**src/rtl/UARTTypes.sv**
```systemverilog
// Shared 8N1 framing constants and receiver state encodings.
package UARTTypes;

    localparam int unsigned DATA_BITS = 8;
    localparam int unsigned STOP_BITS = 1;
    localparam int unsigned STATE_W   = 3;

    localparam logic [STATE_W-1:0] S_IDLE  = 3'd0;
    localparam logic [STATE_W-1:0] S_START = 3'd1;
    localparam logic [STATE_W-1:0] S_DATA  = 3'd2;
    localparam logic [STATE_W-1:0] S_STOP  = 3'd3;
    localparam logic [STATE_W-1:0] S_BREAK = 3'd4;

endpackage

```
**src/rtl/Synchronizer.sv**
```systemverilog
// Two-flop synchronizer for asynchronous inputs, parameterized width and reset value.
module Synchronizer #(
    parameter int unsigned WIDTH = 1,
    parameter logic [WIDTH-1:0] RST_VAL = '1
) (
    input  logic             clk,
    input  logic             rst,
    input  logic [WIDTH-1:0] d,
    output logic [WIDTH-1:0] q
);

    logic [WIDTH-1:0] meta;

    always_ff @(posedge clk) begin
        if (rst) begin
            meta <= RST_VAL;
            q    <= RST_VAL;
        end else begin
            meta <= d;
            q    <= meta;
        end
    end

endmodule

```
**src/rtl/ascii_uart_rx.sv**
```systemverilog
// 8N1 UART receiver feeding the character display's ascii/ascii_val inputs.
module ascii_uart_rx
    import UARTTypes::*;
#(
    parameter int unsigned p_clks_per_bit = 217
) (
    input  logic       clk_25M,
    input  logic       rst,
    input  logic       rx,
    output logic [7:0] ascii,
    output logic       ascii_val,
    output logic       frame_err
);

    localparam int unsigned CW = $clog2(p_clks_per_bit);
    localparam int unsigned BW = $clog2(DATA_BITS);
    localparam logic [CW-1:0] CNT_LAST = CW'(p_clks_per_bit - 1);
    localparam logic [CW-1:0] CNT_MID  = CW'(p_clks_per_bit / 2 - 1);
    localparam logic [BW-1:0] BIT_LAST = BW'(DATA_BITS - 1);

    logic                 rx_s;
    logic [STATE_W-1:0]   state, state_nxt;
    logic [CW-1:0]        cnt, cnt_nxt;
    logic [BW-1:0]        bit_idx, bit_nxt;
    logic [DATA_BITS-1:0] shift, shift_nxt;
    logic [7:0]           ascii_nxt;
    logic                 val_nxt, ferr_nxt;

    Synchronizer #(
        .WIDTH   (1),
        .RST_VAL (1'b1)
    ) u_sync (
        .clk (clk_25M),
        .rst (rst),
        .d   (rx),
        .q   (rx_s)
    );

    always_ff @(posedge clk_25M) begin
        if (rst) begin
            state     <= S_IDLE;
            cnt       <= '0;
            bit_idx   <= '0;
            shift     <= '0;
            ascii     <= 8'h00;
            ascii_val <= 1'b0;
            frame_err <= 1'b0;
        end else begin
            state     <= state_nxt;
            cnt       <= cnt_nxt;
            bit_idx   <= bit_nxt;
            shift     <= shift_nxt;
            ascii     <= ascii_nxt;
            ascii_val <= val_nxt;
            frame_err <= ferr_nxt;
        end
    end

    // Start bit is re-checked at mid-bit; every later sample lands one full bit period on.
    always_comb begin
        state_nxt = state;
        cnt_nxt   = cnt;
        bit_nxt   = bit_idx;
        shift_nxt = shift;
        ascii_nxt = ascii;
        val_nxt   = 1'b0;
        ferr_nxt  = 1'b0;
        case (state)
            S_IDLE: begin
                cnt_nxt = '0;
                if (!rx_s) begin
                    state_nxt = S_START;
                end
            end
            S_START: begin
                if (cnt == CNT_MID) begin
                    cnt_nxt   = '0;
                    bit_nxt   = '0;
                    state_nxt = rx_s ? S_IDLE : S_DATA;
                end else begin
                    cnt_nxt = cnt + 1'b1;
                end
            end
            S_DATA: begin
                if (cnt == CNT_LAST) begin
                    cnt_nxt            = '0;
                    shift_nxt[bit_idx] = rx_s;
                    if (bit_idx == BIT_LAST) begin
                        state_nxt = S_STOP;
                    end else begin
                        bit_nxt = bit_idx + 1'b1;
                    end
                end else begin
                    cnt_nxt = cnt + 1'b1;
                end
            end
            S_STOP: begin
                if (cnt == CNT_LAST) begin
                    cnt_nxt = '0;
                    if (rx_s) begin
                        ascii_nxt = shift;
                        val_nxt   = 1'b1;
                        state_nxt = S_IDLE;
                    end else begin
                        ferr_nxt  = 1'b1;
                        state_nxt = S_BREAK;
                    end
                end else begin
                    cnt_nxt = cnt + 1'b1;
                end
            end
            S_BREAK: begin
                if (rx_s) begin
                    state_nxt = S_IDLE;
                end
            end
            default: begin
                state_nxt = S_IDLE;
            end
        endcase
    end

endmodule

```
**config.mk**
```make
export PLATFORM = ihp-sg13g2
export DESIGN_NAME = ascii_uart_rx
export DESIGN_NICKNAME = d
export VERILOG_FILES = /design/src/rtl/UARTTypes.sv /design/src/rtl/Synchronizer.sv /design/src/rtl/ascii_uart_rx.sv
export SDC_FILE = /design/constraint.sdc
export NUM_CORES = 1
export LEC_CHECK = 0
export ABC_AREA = 1
export BUFFER_PORTS_ARGS = -buffer_cell sg13g2_buf_2
export CAP_MARGIN = 40
export CELL_PAD_IN_SITES_DETAIL_PLACEMENT = 1
export CELL_PAD_IN_SITES_GLOBAL_PLACEMENT = 2
export CORE_MARGIN = 22
export CORE_UTILIZATION = 42
export DETAILED_ROUTE_END_ITERATION = 8
export PLACE_DENSITY_LB_ADDON = 0.1
export SYNTH_ARGS = -nofsm -noshare
export SYNTH_HDL_FRONTEND = slang
export SYNTH_SLANG_ARGS = --single-unit
```
**constraint.sdc**
```tcl
create_clock -name clk_25M -period 2.8 [get_ports clk_25M]
set_clock_uncertainty 0.05 [all_clocks]
set_input_delay 0.56 -clock clk_25M [delete_from_list [all_inputs] [get_ports clk_25M]]
set_output_delay 0.56 -clock clk_25M [all_outputs]
set_load 0.02 [all_outputs]
```
==> impl_metrics.json, run 1 <==
{
  "numPortBuffers": 12,
  "crit_arrival_ns": 1.46,
  "drtIter0Drc": 50,
  "setup_viol": 0,
  "startpoint": "cnt[3]",
  "avgSynthCellArea_um2": 15.0,
  "yosysTopAreaCellShare": 0.503,
  "final_core_util": 0.494,
  "io-pin-count": 13,
  "cpLargestDelayFamily": "simple AND/OR/NAND/NOR gates",
  "setup_tns_ns": 0,
  "cts.sinks": 34,
  "reg2reg_from": "cnt[3]",
  "yosysWarnings": 1,
  "cp_num_cells": 10,
  "core-area_mm2": 0.00768,
  "rrSetupSlack_ns": 1.40,
  "r2r_cells": 10,
  "worstSetupEndpointType": "register",
  "dieWidth_um": 133,
  "maxSlewHeadroom": 0.909,
  "leakage_nw": 226,
  "via_per_inst": 5.08,
  "fp-row-count": 23,
  "cts.htree.levels": 3,
  "required_ns": 2.85,
  "root_buffer": "buf_4",
  "critPathMaxStageDelay_ns": 0.22,
  "drv_fanout": 0,
  "period_share": 0.501,
  "drt-metal2-wl_um": 2930,
  "start_util": 0.431,
  "grt_use_total": 0.0481,
  "cts_setup_buffers": 0,
  "worst_slack_ns": 1.40,
  "critPathBufInv": 4,
  "ctsHoldBuffers": 0,
  "dpl_cell_area_mm2": 0.00363,
  "synth_area_leader_cell": "dfrbpq_1",
  "die_area_mm2": 0.0176,
  "place_ws_ns": 1.29,
  "final_area_mm2": 0.00379,
  "crit_top_cell": "nand2_2",
  "worstMarginPinSlew_ns": 0.229,
  "taps": 0,
  "cts_buffers": 9,
  "finalHoldViolations": 0,
  "max_freq_ghz": 0.713,
  "cts_tree": "done",
  "metal3WireLength_um": 2580,
  "drv_cap": 0,
  "routed-via-count": 1439,
  "finalNetCount": 282,
  "syn_area_mm2": 0.00331,
  "antenna_left": 0,
  "crit_end": "ascii[1]",
  "grt_pass1_wl_um": 9220,
  "first_global_vias": 1603,
  "r2r-end": "ascii[1]",
  "slew_viol_final": 0,
  "routabilityCongestion": 0.503,
  "clockBufferDepth": 2,
  "hold_path.class": "register to register",
  "ys_seq_elements": 34,
  "clk_pin_slew_ns": 0.05,
  "dp_hpwl_um": 4360,
  "fin_crit_ns": 1.40,
  "wirelength_um": 5590,
  "worstPathCellList": "nand2_2, nor2_2, nand2_2, inv_4, nand2_2, inv_4, buf_1, buf_1, o21ai_1, a21oi_2",
  "syn_inst": 221,
  "drive_gt1_frac": 0.173,
  "n_antenna_cell": 0,
  "rsz0062_at_grt": "false",
  "grt_overflow": 0,
  "critPathLaunchType": "register",
  "yosysUniqueCellTypes": 25,
  "crit_slowest_cell": "dfrbpq_1",
  "crit_fanout": 8,
  "drc": 0,
  "clock_latency_ns": 0.23,
  "outcome": "finished clean",
  "grt_max_degree": 9,
  "synth-seq-area-share": 0.503,
  "synth_area_leaders": "dfrbpq_1 50%, nand2_1 8.3%, a21oi_1 6.3%, nor2_1 4.6%, nand3_1 4.1%",
  "crit_type": "register to register",
  "wl_metal4_um": 67,
  "ir_drop_v": 0.00289,
  "die_h_um": 133,
  "drtPass1Iterations": 4,
  "power-per-cell-area_mw_per_mm2": 325,
  "antenna_found_initial": 0,
  "ctsResizeCount": 0,
  "top_layer": "Metal4",
  "wire_per_inst_um": 19.7,
  "syn_to_final_growth_pct": 14.5
}
-- Yosys cell counts, drive strengths merged --
master  number
dfrbpq      34
tiehi        1
and2         2
a21oi       26
nand2       44
buf          4
nand3       15
nor3         9
nand3b       2
o21ai       14
nand2b       4
nor2        27
xnor2        2
a21o         1
inv         30
nor2b        6
-- flip-flops by register name (all words and copies together) (netlist names) --
name	count
state	3
ascii_val	1
frame_err	1
cnt	8
u_sync.meta	1
u_sync.q	1
bit_idx	3
shift	8
ascii	8
-- worst min path at each step --
stage / from / end / slack (ns) / depth (start not counted)
finish: u_sync.meta / u_sync.q / 0.22 / 1
floorplan: u_sync.meta / u_sync.q / 0.20 / 1
global route: u_sync.meta / u_sync.q / 0.23 / 1
detailed placement: u_sync.meta / u_sync.q / 0.22 / 1
CTS: u_sync.meta / u_sync.q / 0.23 / 1
global placement: u_sync.meta / u_sync.q / 0.21 / 1
-- cell type report --
cell class              instances  area (um2)
clock buffers                   9         131
clock inverters                 6        32.7
fillers                       566        3890
inverters                      30         210
multi-input cells             152        1350
flip-flops and latches         34        1670
tie cells                      34         247
repair buffers                 18         152
-- cell families (layout without fill, tap and decap cells) --
family	after synthesis	after routing	synth area share
buffers and inverters	34	63	0.0860
DFF	34	34	0.503
other	1	34	0.00219
xor gates and xnor gates	2	2	0.00877
AOI/OAI and AO/OA	41	41	0.118
and+or+nand+nor	109	109	0.282
-- worst register-to-register path: cells and delay by family (launching register included) --
family | cells | stage delay, ns
AO/OA/AOI/OAI | 2 | 0.16
flip-flops | 1 | 0.22
AND/OR/NAND/NOR | 4 | 0.44
buffers and inverters | 4 | 0.42
-- metrics by stage --
| step | cells | hold WS, ns | power, mW |
|---|---|---|---|
| after CTS | 283 | 0.228 | 1.25 |
| after global routing | 283 | 0.233 | 1.30 |
| final | 283 | 0.221 | 1.23 |
| after global placement | 268 | 0.214 | 0.995 |
| after floorplan | 254 | 0.203 | 0.931 |
| after detailed placement | 268 | 0.216 | 0.995 |
-- placed cells by master (no fill, tap or decap), drive strengths merged, types with 4 or more instances in the layout --
master / instances
tiehi: 34
o21ai: 14
nand2b: 4
nor2b: 6
a21oi: 26
nand2: 44
dfrbpq: 34
nand3: 15
buf: 27
nor2: 27
nor3: 9
inv: 36
-- layer usage --
metal / GRT usage / vias up
Metal1: - / 819
Metal2: 0.118 / 608
Metal3: 0.0790 / 12
Metal4: 0 / 0
Metal5: 0 / -
-- power breakdown --
part | internal [mW] | switching [mW]
logic | 0.101 | 0.161
clock network | 0.124 | 0.121
registers | 0.696 | 0.0284
(Power assumes the default switching activity.)
==> run 2, diff against run 1 <==
Settings changed: CORE_UTILIZATION 42 to 39.
Clock period 2.8 ns to 1.4 ns, I/O delays scaled along.
==> impl_metrics.json, run 2 (synthesis gave the netlist of run 1 again) <==
{
  "max_freq_ghz": 0.826,
  "antenna_left": 0,
  "outcome": "finished clean",
  "wire_per_inst_um": 19.8,
  "dp_hpwl_um": 4320,
  "critPathBufInv": 3,
  "crit_fanout": 8,
  "clk_pin_slew_ns": 0.05,
  "final_cells": 283,
  "drv_cap": 0,
  "first_global_vias": 1642,
  "crit_slowest_cell": "dfrbpq_1",
  "top_regs": "ascii (8), cnt (8), shift (8)",
  "wirelength_um": 5610,
  "routabilityCongestion": 0.456,
  "taps": 0,
  "r2r_cells": 9,
  "required_ns": 1.45,
  "start_util": 0.398,
  "clockBufferDepth": 2,
  "worstHoldStart": "rx",
  "grt_max_degree": 9,
  "startpoint": "cnt[7]",
  "seqCellArea_mm2": 0.00167,
  "critPathLaunchType": "register",
  "hold_path.class": "primary input to register",
  "power-per-cell-area_mw_per_mm2": 651,
  "core-area_mm2": 0.00832,
  "cts.htree.levels": 3,
  "antenna_found_initial": 0,
  "worstSetupEndpointType": "register",
  "final_common_cell": "nand2_1",
  "dieWidth_um": 136,
  "drv_fanout": 0,
  "cts_tree": "done",
  "drtIter0Drc": 63,
  "r2r-end": "ascii[0]",
  "period_share": 0.864,
  "min_path_cells": 2,
  "drc": 0,
  "io-pin-count": 13,
  "cts.sinks": 34,
  "maxSlewHeadroom": 0.917,
  "crit_arrival_ns": 1.26,
  "finalNetCount": 282,
  "power_mw": 2.47,
  "via_per_inst": 5.19,
  "drtPass1Iterations": 4,
  "multiInputGateArea_mm2": 0.00135,
  "min_to": "u_sync.meta",
  "grt_pass1_wl_um": 9290,
  "final_core_util": 0.456,
  "finalHoldViolations": 0,
  "fp-row-count": 24,
  "final_cell_mix": "38 x nand2_1, 34 x dfrbpq_1, 34 x tiehi",
  "worst_slack_ns": 0.190,
  "clock_latency_ns": 0.23,
  "fin_crit_ns": 1.21,
  "setup_tns_ns": 0,
  "ctsResizeCount": 0,
  "cts_buffers": 9,
  "n_antenna_cell": 0,
  "rrSetupSlack_ns": 0.19,
  "crit_type": "register to register",
  "place_ws_ns": 0.195,
  "dp_cells": 268,
  "syn_to_final_growth_pct": 14.6,
  "grt_use_total": 0.0467,
  "leakage_nw": 265,
  "reg2reg_from": "cnt[7]",
  "nFillCells": 624,
  "rsz0062_at_grt": "false",
  "grt_overflow": 0,
  "cts_setup_buffers": 0,
  "die_area_mm2": 0.0185,
  "routed-via-count": 1469,
  "worstMarginPinSlew_ns": 0.208,
  "cpLargestDelayFamily": "simple AND/OR/NAND/NOR gates",
  "slew_viol_final": 0,
  "setup_viol": 0,
  "ir_drop_v": 0.00705,
  "critPathMaxStageDelay_ns": 0.22,
  "ctsHoldBuffers": 0,
  "numPortBuffers": 12,
  "die_h_um": 136,
  "root_buffer": "buf_4",
  "worstPathCellList": "nand2_1, nor2_2, nand2_2, inv_4, nand2_2, inv_4, buf_1, o21ai_1, a21oi_2",
  "drive_gt1_frac": 0.177
}
-- run 2: changes by cell type in the layout (fill, tap and decap cells not counted) --
cell / before / now
buf_1: 6 / 5
buf_2: 12 / 13
-- run 2: per-layer routing --
metal,vias to the layer above,wire [um],share of wire,GRT usage
Metal4,0,20,0.0036,0
Metal1,822,-,-,-
Metal2,641,2890,0.52,0.110
Metal3,6,2700,0.48,0.0801
Metal5,-,0,0,0
-- run 2: layout make-up --
type	count	area share
clock buffer	9	0.0344
clock inverter	6	0.00861
inverter	30	0.0555
multi-input combinational	152	0.357
sequential	34	0.439
tie	34	0.0650
timing repair buffer	18	0.0407
-- run 2: metrics by stage --
step	hold WS (ns)	area [um2]
2_1_floorplan	0.203	3550
3_3_place_gp	0.206	3630
3_5_place_dp	0.210	3630
4_1_cts	0.158	3790
5_1_grt	0.137	3790
6_report	0.167	3790
-- run 2: power breakdown --
group | internal (mW) | switching, mW
clock network | 0.248 | 0.251
registers | 1.39 | 0.0549
logic | 0.202 | 0.320
total | 1.84 | 0.626
-- run 2: worst max-delay path by stage --
stage                     slack, ns        to  cells after the start
final                          0.19  ascii[0]                      9
after global routing           0.05  state[2]                     10
after CTS                      0.17  state[1]                      9
after detailed placement       0.19  state[1]                      9
after global placement         0.19  ascii[7]                      9
after floorplan                0.38  state[0]                     10
